[src/rtl/keychain_uart_tx.sv]
// 8N1 UART serializer: accepts a MSG_BYTES-wide word via valid/ready and sends it byte 0 first.
// Optional macro KEYCHAIN_TX_CHECKSUM_EN appends an XOR-of-all-bytes checksum byte.
module keychain_uart_tx #(
    parameter int unsigned CLK_FREQ  = 10_000_000,
    parameter int unsigned BAUD_RATE = 115_200,
    parameter int unsigned MSG_BYTES = 4
) (
    input  logic                   clk_in,
    input  logic                   rst_in,
    input  logic [8*MSG_BYTES-1:0] data_in,
    input  logic                   valid_in,
    output logic                   ready_out,
    output logic                   busy_out,
    output logic                   tx_wire_out
);

    localparam int unsigned BAUD_DIV = CLK_FREQ / BAUD_RATE;
    localparam int unsigned BaudW    = (BAUD_DIV > 1) ? $clog2(BAUD_DIV) : 1;
    localparam int unsigned ByteW    = (MSG_BYTES > 0) ? $clog2(MSG_BYTES + 1) : 1;
`ifdef KEYCHAIN_TX_CHECKSUM_EN
    localparam int unsigned NumTx    = MSG_BYTES + 1;
`else
    localparam int unsigned NumTx    = MSG_BYTES;
`endif
    localparam int unsigned ShiftW   = 8 * NumTx;

    typedef enum logic [1:0] {StIdle, StStart, StData, StStop} state_e;

    state_e              state_q, state_d;
    logic [BaudW-1:0]    baud_q, baud_d;
    logic [2:0]          bit_q, bit_d;
    logic [ByteW-1:0]    byte_q, byte_d;
    logic [ShiftW-1:0]   shift_q, shift_d;
    logic                tx_q, tx_d;
    logic                ready_q, ready_d;
    logic [ShiftW-1:0]   load_word;
    logic                baud_wrap;

`ifdef KEYCHAIN_TX_CHECKSUM_EN
    logic [7:0] csum;

    always_comb begin
        csum = '0;
        for (int k = 0; k < int'(MSG_BYTES); k++) begin
            csum = csum ^ data_in[8*k +: 8];
        end
    end

    // Checksum sits above the data bytes so it shifts out last.
    assign load_word = {csum, data_in};
`else
    assign load_word = data_in;
`endif

    assign baud_wrap = (baud_q == BaudW'(BAUD_DIV - 1));

    always_comb begin
        state_d = state_q;
        baud_d  = baud_q;
        bit_d   = bit_q;
        byte_d  = byte_q;
        shift_d = shift_q;
        tx_d    = tx_q;
        ready_d = ready_q;

        if (state_q != StIdle) begin
            baud_d = baud_wrap ? '0 : baud_q + 1'b1;
        end

        unique case (state_q)
            StIdle: begin
                if (valid_in && ready_q) begin
                    state_d = StStart;
                    shift_d = load_word;
                    tx_d    = 1'b0;
                    ready_d = 1'b0;
                    baud_d  = '0;
                    bit_d   = '0;
                    byte_d  = '0;
                end
            end
            StStart: begin
                if (baud_wrap) begin
                    state_d = StData;
                    tx_d    = shift_q[0];
                end
            end
            StData: begin
                if (baud_wrap) begin
                    shift_d = shift_q >> 1;
                    if (bit_q == 3'd7) begin
                        state_d = StStop;
                        tx_d    = 1'b1;
                        bit_d   = '0;
                    end else begin
                        bit_d = bit_q + 1'b1;
                        tx_d  = shift_q[1];
                    end
                end
            end
            StStop: begin
                if (baud_wrap) begin
                    if (byte_q == ByteW'(NumTx - 1)) begin
                        state_d = StIdle;
                        ready_d = 1'b1;
                        byte_d  = '0;
                    end else begin
                        // Next start bit follows the stop bit with no idle gap.
                        state_d = StStart;
                        byte_d  = byte_q + 1'b1;
                        tx_d    = 1'b0;
                    end
                end
            end
            default: state_d = StIdle;
        endcase
    end

    always_ff @(posedge clk_in) begin
        if (rst_in) begin
            state_q <= StIdle;
            baud_q  <= '0;
            bit_q   <= '0;
            byte_q  <= '0;
            shift_q <= '0;
            tx_q    <= 1'b1;
            ready_q <= 1'b1;
        end else begin
            state_q <= state_d;
            baud_q  <= baud_d;
            bit_q   <= bit_d;
            byte_q  <= byte_d;
            shift_q <= shift_d;
            tx_q    <= tx_d;
            ready_q <= ready_d;
        end
    end

    assign tx_wire_out = tx_q;
    assign ready_out   = ready_q;
    assign busy_out    = ~ready_q;

endmodule

[config.mk]
export PLATFORM = ihp-sg13g2
export DESIGN_NAME = keychain_uart_tx
export DESIGN_NICKNAME = d
export VERILOG_FILES = /design/src/rtl/keychain_uart_tx.sv
export SDC_FILE = /design/constraint.sdc
export NUM_CORES = 1
export LEC_CHECK = 0
export ABC_AREA = 1
export BUFFER_PORTS_ARGS = -buffer_cell sg13g2_buf_2
export CORE_UTILIZATION = 35
export DETAILED_ROUTE_END_ITERATION = 8
export PLACE_DENSITY = 0.64
export SLEW_MARGIN = 20
export SYNTH_ARGS = -nofsm -noshare
export SYNTH_HDL_FRONTEND = slang
export SYNTH_SLANG_ARGS = --single-unit
[constraint.sdc]
create_clock -name clk_in -period 1.4 [get_ports clk_in]
set_clock_uncertainty 0.1 [all_clocks]
set_input_delay 0.14 -clock clk_in [delete_from_list [all_inputs] [get_ports clk_in]]
set_output_delay 0.14 -clock clk_in [all_outputs]
set_load 0.02 [all_outputs]
==> results.md, run 1 <==
- Outcome: completed
- Seq cells post-synth: 49
- Actual slew at the worst max-slew pin: roughly 0.22 ns
- Startpoint Class: flip-flop
- Die Wd: between 150 and 200 um
- PD cells: 464 nW/um^2
- Antenna diode count: 0
- Buf/Inv on CP: 3
- Max Cap Viol: 0
- Reg power frac: 68.7%
- Setup ws final: 0.110 ns
- Initial antenna violation count: 0
- RSZ-0062 raised after global routing: no
- Required @ worst endpoint: approximately 1.4 ns
- Final wirelength: 8910 um
- Sw Ratio: 18.1%
- Sink Count: 49
- Relative slew margins: between 90% and 100%
- Routability cong.: 0.483
- Final net count: 492
- Routed Antenna Nets: 0
- First-pass GRT wire length: roughly 15,000 um
- DRC: 0
- Mapped Area: 5270 um^2
- Clk Latency, worst-skew pair: 0.24 ns
- Max-slew violations: 0
- WL/cell: ~19 um
- Peak VDD IR: 4.97 mV
- WHS Endpoint: baud_q[0]$_SDFF_PP0_
- Worst Path Max Fanout: 8
- Clock Tree Buf Depth: 2
- Setup crit end kind: flip-flop
- Core Util, Final: 42.7%
- # Taps: 0
- Clock transition at path regs: 0.05 ns
- Max-fanout violation count: 0
- Area grow syn2layout: 20.0%
- FF-to-FF path depth: 9
- Detailed-route via count: 2,421
- H-tree levels: 3
- Tcrit/Tclk final: between 90 and 100%
- Reg2reg end: shift_q[29]$_SDFFE_PP0P_
- Crit path time final: 1.29 ns
- Total GRT Usage: 5.08%
- Reg-to-reg slack, setup: 0.11 ns
- CTS tree: done
- Clk root buf: buf_4
- Post-synthesis cell count: roughly 340
- Floorplan row count: 32
- Fmax achieved: 775 MHz
- Worst hold start: valid_in
- Psw: 530 uW
- Core area: 14,800 um^2
- Data arrival, critical path: 1.31 ns
- Full die area: ~25,000 um^2
- Initial Util: 35.6%
- Sequential area share after synthesis: 45.6%
- CP peak stage delay: 0.23 ns
- Slowest-stage cell, CP: dfrbpq_1
- I/O pins: 38
- Setup TNS: 0 ns
- Dpl ws: 0.0765 ns
- Avg Cell Area, Syn: 15.6 um^2
- Primary FF master, synth: dfrbpq_1
- Netlist cell types: 25
- Comb power frac: 11.8%
- Crit-path cells: nand2_1 > nor3_2 > nand2_2 > nor2_2 > inv_4 > buf_1 > buf_1 > nand3_1 > a21oi_2
- Most frequent CP cell: buf_1
- Power Internal: between 2000 and 2500 uW
- Critical path's top delay family: simple AND/OR/NAND/NOR gates
- Die Span Y: about 160 um
- FF-to-FF Start: baud_q[2]$_SDFF_PP0_
- Clock network power share: 19.5%
- Total CTS buffers: 9
- Grt total ovfl: 0
- Dpl hpwl: between 6000 and 7000 um
- Hold depth: 4
- Min-Delay Path Class: in2reg
- Via density: 5.24
- Share of layout cells above drive strength 1: 27.3%
- PortBufs: 37
- Crit path kind: reg2reg
- Yosys warns: 1
- Pre-antenna DRT Iters: 4
- Setup Viol. Count Final: 0
- Vias in the first global route: roughly 2,600
- Leakage Power: 0.555 uW
- Largest net degree at the start of global routing: 9
- Final Hold Vio Count: 0
- DR iter-0 viols: 132
layer usage:
layer | wire length (um) | global-route usage [%] | vias up
Metal5 | 0 | 0 | -
Metal2 | 5020 | 12.7 | 1035
Metal4 | 57 | 0 | 0
Metal1 | - | - | 1366
Metal3 | 3830 | 8.13 | 20
flip-flops by register name, summed over array words and instances, names as in the netlist:
register,cells
shift_q,32
baud_q,7
bit_q,3
byte_q,3
state_q,2
ready_out,1
tx_wire_out,1
cell usage after synthesis (9+ instances only):
library cell	n	area, um^2
a21oi_2	29	421
a21oi_1	45	408
o21ai_1	9	81.6
inv_1	19	103
buf_1	10	72.6
buf_2	9	81.6
dfrbpq_1	49	2400
nand2_1	22	160
nand3_1	43	390
nand2b_2	27	392
nor2_1	14	102
nor2b_1	31	281
how the worst max path moves through the flow:
stage / end / from / cells after the start / slack, ns
floorplan: bit_q[1]$_SDFFE_PP0P_ / baud_q[2]$_SDFF_PP0_ / 9 / 0.31
global placement: shift_q[20]$_SDFFE_PP0P_ / state_q[0]$_SDFFE_PP0P_ / 7 / 0.09
detailed placement: shift_q[2]$_SDFFE_PP0P_ / state_q[0]$_SDFFE_PP0P_ / 7 / 0.08
CTS: shift_q[2]$_SDFFE_PP0P_ / state_q[0]$_SDFFE_PP0P_ / 7 / 0.06
global route: shift_q[2]$_SDFFE_PP0P_ / state_q[1]$_SDFFE_PP0P_ / 9 / 0.006
finish: shift_q[29]$_SDFFE_PP0P_ / baud_q[2]$_SDFF_PP0_ / 9 / 0.11
layout make-up:
| type | count | area [um^2] |
|---|---|---|
| inverter | 21 | 122 |
| tie | 49 | 356 |
| clock inverter | 7 | 38.1 |
| clock buffer | 9 | 131 |
| sequential | 49 | 2400 |
| multi-input combinational | 245 | 2520 |
| timing repair buffer | 82 | 753 |
| fill | 933 | 8490 |
cells by family (layout without fill, tap and decap cells):
kind of cell           Yosys count  after routing  synth area share, %
AO/OA/AOI/OAI                   88             88                 18.3
XOR/XNOR                         2              2                0.551
buffers and inverters           43            119                 6.58
flip-flops                      49             49                 45.6
other                            1             49                0.138
AND/OR/NAND/NOR                155            155                 28.8
tightest hold or removal path, cell delays in order:
cell	delay, ns
buf_2	0.06
inv_1	0.03
o21ai_1	0.10
a21oi_1	0.06
metrics by stage:
step           cells  area [um^2]  hold slack [ns]  power (uW)
2_1_floorplan    386         5620            0.153        2280
3_3_place_gp     443         6090            0.166        2370
3_5_place_dp     443         6090            0.168        2380
4_1_cts          461         6290           0.0756        2950
5_1_grt          462         6320           0.0851        3050
6_report         462         6320           0.0803        2930
power groups by stage:
stage | Combinational [uW] | Sequential (uW) | Clock, uW
5_1_grt | 386 | 2020 | 651
2_1_floorplan | 249 | 2030 | 0
6_report | 346 | 2010 | 571
3_3_place_gp | 334 | 2040 | 0
4_1_cts | 345 | 2010 | 598
3_5_place_dp | 340 | 2040 | 0
layout by cell type (no fill, tap or decap), types with 22 or more instances in the layout:
master / n
inv_1: 26
nand3_1: 43
buf_1: 30
nand2_1: 22
dfrbpq_1: 49
nand2b_2: 27
a21oi_1: 45
tiehi: 49
a21oi_2: 29
nor2b_1: 31
buf_2: 46
what timing repair did:
item	4_1_cts	5_1_grt
setup endpoints to repair	0	31
gates resized for setup	0	5
setup buffers	0	1
hold buffers	2	0
endpoints found under the hold margin	4	0
Note: power is estimated with default switching activity, not from simulation.
==> inputs of run 2 (changes only) <==
HOLD_SLACK_MARGIN = 0.12   (was default)
==> run 2 against run 1 <==
Flip-flop and latch count unchanged. Worst setup slack improved by 0.0040 ns. Via count increased by 4.3%. Sequential share of layout area decreased by 2.3 points. Combinational power increased by 13%. Maximum frequency increased by 0.31%. Clock power decreased by 0.9%. Largest cell class unchanged. Total power increased by 1.3%. Final cell count increased by 5.4%. Largest power group unchanged.
==> results.md, run 2 (synthesized netlist as in run 1, its figures left out) <==
- First-pass GRT wire length: 15,000 um (+3.1%)
- Final net count: 517 (+5.1%)
- Vias in the first global route: 2,653 (+4.0%)
- Largest registers: shift_q x32, baud_q x7
- Min-Delay Path Class: in2reg
- Max-fanout violation count: 0 (unchanged)
- Grt total ovfl: 0 (unchanged)
- RSZ-0062 raised after global routing: no
- Largest net degree at the start of global routing: 9 (unchanged)
- Setup crit end kind: flip-flop
- Initial Util: 35.6% (unchanged)
- Final wirelength: 9140 um (+2.5%)
- FF-to-FF Start: baud_q[2]$_SDFF_PP0_
- Max Cap Viol: 0 (unchanged)
- DRC: 0 (unchanged)
- Register area: 2400 um^2 (unchanged)
- Setup ws final: 0.114 ns (+0.00405 ns)
- Clock transition at path regs: 0.05 ns (about the same)
- Peak VDD IR: 4.97 mV (about the same)
- Share of layout cells above drive strength 1: 26.1% (-1.2 points)
- DR iter-0 viols: 138 (+4.5%)
- CP Launch Point: baud_q[2]$_SDFF_PP0_
- Actual slew at the worst max-slew pin: 0.222 ns (+0.00421 ns)
- Clk Latency, worst-skew pair: 0.24 ns (about the same)
- Most flop-heavy register: shift_q
- Total CTS buffers: 9 (unchanged)
- Initial antenna violation count: 0 (unchanged)
- Dpl hpwl: 6880 um (unchanged)
- Area grow syn2layout: 27.8%
- CTS tree: done
- Sink Count: 49 (unchanged)
- Most frequent cells in the layout: 49 x dfrbpq_1, 49 x tiehi, 47 x buf_2
- Dpl ws: 0.0765 ns (unchanged)
- WL/cell: 18.8 um (-2.7%)
- Tcrit/Tclk final: 91.8% (-0.29 points)
- Core area: 14,800 um^2 (unchanged)
- Clk root buf: buf_4
- Via density: 5.18 (-1.1%)
- H-tree levels: 3 (unchanged)
- Required @ worst endpoint: 1.41 ns (about the same)
- PD cells: 441 nW/um^2 (-4.9%)
- Placed cell areas: 6090 um^2 (unchanged)
- Crit path kind: reg2reg
- Final Hold Vio Count: 0 (unchanged)
- Routability cong.: 0.483 (unchanged)
- Fmax achieved: 778 MHz (+0.31%)
- Layout fillers: 900 (-3.5%)
- Clock Tree Buf Depth: 2 (unchanged)
- Startpoint Class: flip-flop
- Setup Viol. Count Final: 0 (unchanged)
- Pre-antenna DRT Iters: 4 (unchanged)
- Finished Layout Cells: 487 (+5.4%)
- I/O pins: 38 (unchanged)
- Routed Antenna Nets: 0 (unchanged)
- Post-route cell area: 6730 um^2 (+6.5%)
- Core Util, Final: 45.5% (+2.8 points)
- Leakage Power: 0.540 uW (-2.8%)
- # Taps: 0 (unchanged)
- Worst hold start: data_in[29]
- Area occupied by multi-input gates: 2520 um^2 (unchanged)
- Max-slew violations: 0 (unchanged)
- Floorplan row count: 32 (unchanged)
- Relative slew margins: 91.1% (-0.17 points)
- Outcome: completed
- Crit path time final: 1.29 ns (-0.00405 ns)
- Total GRT Usage: 5.18% (+0.10 points)
- Full die area: 24,900 um^2 (unchanged)
- Worst Path Max Fanout: 8 (unchanged)
- Setup TNS: 0 ns (unchanged)
- Data arrival, critical path: 1.30 ns (about the same)
- Number of placed instances, taps included: 443 (unchanged)
- Antenna diode count: 0 (unchanged)
- PortBufs: 37 (unchanged)
- Detailed-route via count: 2,525 (+4.3%)
- Number of flip-flops under the largest register name: 32 (unchanged)
- Die Wd: 158 um (unchanged)
- Die Span Y: 158 um (unchanged)
==> run 2: worst paths after layout <==
kind	to	slack [ns]	depth (start not counted)
worst max-delay path	shift_q[2]$_SDFFE_PP0P_	0.11	10
worst min-delay path	shift_q[29]$_SDFFE_PP0P_	0.14	5
worst max register to register	shift_q[2]$_SDFFE_PP0P_	0.11	10
worst min register to register	byte_q[2]$_SDFFE_PP0P_	0.18	2
==> run 2: power breakdown <==
part | internal [uW] | total (uW) | switching [uW]
logic | 203 | 390 | 187
clock network | 252 | 566 | 313
registers | 1980 | 2010 | 31.3
total | 2440 | 2970 | 531
==> run 2: routing by layer <==
metal	routed length, um	share of wire [%]	global-route usage (%)	vias up
Metal5	0	0	0	-
Metal3	3880	42	8.24	24
Metal2	5170	57	13.0	1084
Metal1	-	-	-	1417
Metal4	84	0.92	0	0
==> run 2: what timing repair did <==
action,CTS,global route
setup endpoints to repair,0,31
hold buffers,25,2
gates resized for setup,0,6
endpoints found under the hold margin,27,2
setup buffers,0,1
==> run 2: cell type report <==
type                       count  area share [%]
clock inverter                 7           0.566
clock buffer                   9            1.94
tie                           49            5.28
timing repair buffer         107            17.3
sequential                    49            35.7
inverter                      21            1.81
multi-input combinational    245            37.4
==> run 2: worst max-delay path: stages (launching register included) <==
cell and delay (ns):
dfrbpq_1 0.23, nand2_1 0.09, nor3_2 0.10, nand2_2 0.09, nor2_2 0.10, inv_4 0.04, nand2_2 0.05, buf_8 0.09
buf_1 0.14, nand2b_2 0.07, a21oi_2 0.06
==> run 2: per-stage QoR <==
stage,power [uW],hold WS [ns]
after global placement,2370,0.166
after global routing,3090,0.133
after floorplan,2280,0.153
final,2970,0.135
after CTS,2990,0.121
after detailed placement,2380,0.168
==> inputs of run 3 (changes only) <==
==> constraint.sdc (replaced) <==
create_clock -name clk_in -period 1.4 [get_ports clk_in]
set_clock_uncertainty 0.1 [all_clocks]
set_input_delay 0.28 -clock clk_in [delete_from_list [all_inputs] [get_ports clk_in]]
set_output_delay 0.28 -clock clk_in [all_outputs]
set_load 0.02 [all_outputs]
==> run 3 against run 2 <==
Maximum frequency decreased by 1.6%. Sequential power hardly changed. Sequential share of layout area is 2.2 points higher. Largest cell class unchanged. Largest power group unchanged.
==> results.md, run 3 (synthesized netlist as in run 1, its figures left out) <==
- Die Span Y: 158 um (unchanged)
- Slowest-stage cell, CP: dfrbpq_2
- Peak VDD IR: 6.46 mV (+30%)
- Relative slew margins: 90.5% (-0.61 points)
- Leakage Power: 0.554 uW (+2.6%)
- Most frequent cells in the layout: 49 x tiehi, 46 x dfrbpq_1, 45 x a21oi_1
- Routed Antenna Nets: 0 (unchanged)
- Pre-antenna DRT Iters: 4 (unchanged)
- Metal3 Routed Length: 3790 um (-2.3%)
- Worst Path Max Fanout: 8 (unchanged)
- Antenna diode count: 0 (unchanged)
- Sink Count: 49 (unchanged)
- Required @ worst endpoint: 1.41 ns (about the same)
- Vias in the first global route: 2,527 (-4.7%)
- Total Power: 2950 uW (-0.67%)
- Area grow syn2layout: 20.6%
- Clock Tree Buf Depth: 2 (unchanged)
- Clock transition at path regs: 0.05 ns (about the same)
- Max-slew violations: 0 (unchanged)
- Crit path kind: reg2reg
- Comb power frac: 12.3% (-0.8 points)
- Reg-to-reg slack, setup: 0.09 ns (-0.02 ns)
- CTS tree: done
- Outcome: completed
- Setup crit end kind: flip-flop
- Clk Latency, worst-skew pair: 0.23 ns (about the same)
- Fmax achieved: 765 MHz (-1.6%)
- DR iter-0 viols: 97 (-30%)
- I/O pins: 38 (unchanged)
- Actual slew at the worst max-slew pin: 0.237 ns (+0.0152 ns)
- Setup Viol. Count Final: 0 (unchanged)
- Core Util, Final: 42.9% (-2.5 points)
- PortBufs: 37 (unchanged)
- RSZ-0062 raised after global routing: no
- Clk root buf: buf_4
- Final net count: 494 (-4.4%)
- Routability cong.: 0.483 (unchanged)
- Total CTS buffers: 9 (unchanged)
- Most flop-heavy register: shift_q
- Clock network power share: 19.5% (+0.4 points)
- Most common cell after layout, fill and taps aside: tiehi
- Die Wd: 158 um (unchanged)
- Total GRT Usage: 5.07% (-0.11 points)
- Tcrit/Tclk final: 93.4% (+1.5 points)
- Dpl hpwl: 7050 um (+2.5%)
- Sw Ratio: 18.3% (+0.36 points)
- Crit-path cells: nand2_1 > nor3_2 > nand2_2 > nor2_2 > inv_4 > nand2_2 > buf_8 > buf_2 > nand2b_2 > a21oi_2
- Final wirelength: 8920 um (-2.3%)
- Startpoint Class: flip-flop
- Largest net degree at the start of global routing: 9 (unchanged)
- Metal2 wire length: 5000 um (-3.2%)
- Max Cap Viol: 0 (unchanged)
- Metal4 wire len: 129 um (+54%)
- Setup TNS: 0 ns (unchanged)
- Power Internal: 2410 uW (-1.1%)
- First-pass GRT wire length: 14,600 um (-3.2%)
- Core area: 14,800 um^2 (unchanged)
- Most frequent CP cell: nand2_2
- Final Hold Vio Count: 0 (unchanged)
- Finished Layout Cells: 464 (-4.7%)
- Min-Delay Path Class: reg2reg
- H-tree levels: 3 (unchanged)
- Initial antenna violation count: 0 (unchanged)
- Number of flip-flops under the largest register name: 32 (unchanged)
- Via density: 5.19 (about the same)
- # Taps: 0 (unchanged)
- Largest registers: shift_q x32, baud_q x7
- CP peak stage delay: 0.21 ns (-0.02 ns)
- Buf/Inv on CP: 3 (unchanged)
- Critical path's top delay family: simple AND/OR/NAND/NOR gates
- Max-fanout violation count: 0 (unchanged)
- Grt total ovfl: 0 (unchanged)
- DRC: 0 (unchanged)
- Psw: 538 uW (+1.3%)
- Data arrival, critical path: 1.31 ns (about the same)
- Floorplan row count: 32 (unchanged)
- Number of placed instances, taps included: 444 (+0.23%)
- Top layer in use: Metal4
- PD cells: 464 nW/um^2 (+5.2%)
- Share of layout cells above drive strength 1: 27.8% (+1.7 points)
- Initial Util: 35.6% (unchanged)
- Full die area: 24,900 um^2 (unchanged)
- Detailed-route via count: 2,406 (-4.7%)
- Reg power frac: 68.3% (+0.5 points)
- WL/cell: 19.2 um (+2.5%)
- Crit path time final: 1.31 ns (+0.0213 ns)
## run 3: changes by cell type in the layout (fill, tap and decap cells not counted)
| cell | before | now |
|---|---|---|
| buf_1 | 29 | 33 |
| dlygate4sd3_1 | 27 | 2 |
| nor2_2 | 2 | 3 |
| buf_4 | 10 | 12 |
| nor2_1 | 14 | 13 |
| buf_2 | 47 | 43 |
| dfrbpq_1 | 49 | 46 |
| dfrbpq_2 | 0 | 3 |
## run 3: power groups by stage
stage	clock, uW	combinational (uW)	sequential, uW
after floorplan	0	249	2030
after global placement	0	347	2040
after detailed placement	0	353	2040
after CTS	597	356	2010
after global routing	653	398	2020
final	574	362	2010
## run 3: worst min-delay path, stage by stage, from the launching register on
cell	delay (ns)
dfrbpq_1	0.17
inv_1	0.04
nor2_1	0.03
## run 3: timing repair
item / CTS / global route
resized for setup: 0 / 8
hold endpoints to repair: 1 / 2
setup endpoints to repair: 0 / 29
setup buffers: 0 / 2
hold buffers: 1 / 1
## run 3: worst paths after layout
| path | start | end | depth (start not counted) |
|---|---|---|---|
| worst min register to register | byte_q[2]$_SDFFE_PP0P_ | byte_q[2]$_SDFFE_PP0P_ | 2 |
| worst max-delay path | baud_q[2]$_SDFF_PP0_ | shift_q[18]$_SDFFE_PP0P_ | 10 |
| worst max register to register | baud_q[2]$_SDFF_PP0_ | shift_q[18]$_SDFFE_PP0P_ | 10 |
| worst min-delay path | byte_q[2]$_SDFFE_PP0P_ | byte_q[2]$_SDFFE_PP0P_ | 2 |
## run 3: area by class of cell
| type | count | area, um^2 |
|---|---|---|
| repair buffers | 84 | 777 |
| clock buffers | 9 | 131 |
| multi-input cells | 245 | 2520 |
| clock inverters | 7 | 38.1 |
| fillers | 930 | 8450 |
| inverters | 21 | 122 |
| flip-flops and latches | 49 | 2410 |
| tie cells | 49 | 356 |
## run 3: per-stage QoR
| step | hold WS [ns] | cell area (um^2) | setup WS, ns |
|---|---|---|---|
| after CTS | 0.121 | 6300 | 0.0622 |
| after global routing | 0.207 | 6350 | 0.00339 |
| after global placement | 0.166 | 6110 | 0.133 |
| after floorplan | 0.153 | 5620 | 0.313 |
| final | 0.178 | 6350 | 0.0929 |
| after detailed placement | 0.168 | 6110 | 0.0797 |
## run 3: layer usage
metal | vias to the layer above | GRT usage, %
Metal2 | 1015 | 12.5
Metal5 | - | 0
Metal3 | 22 | 8.24
Metal1 | 1369 | -
Metal4 | 0 | 0
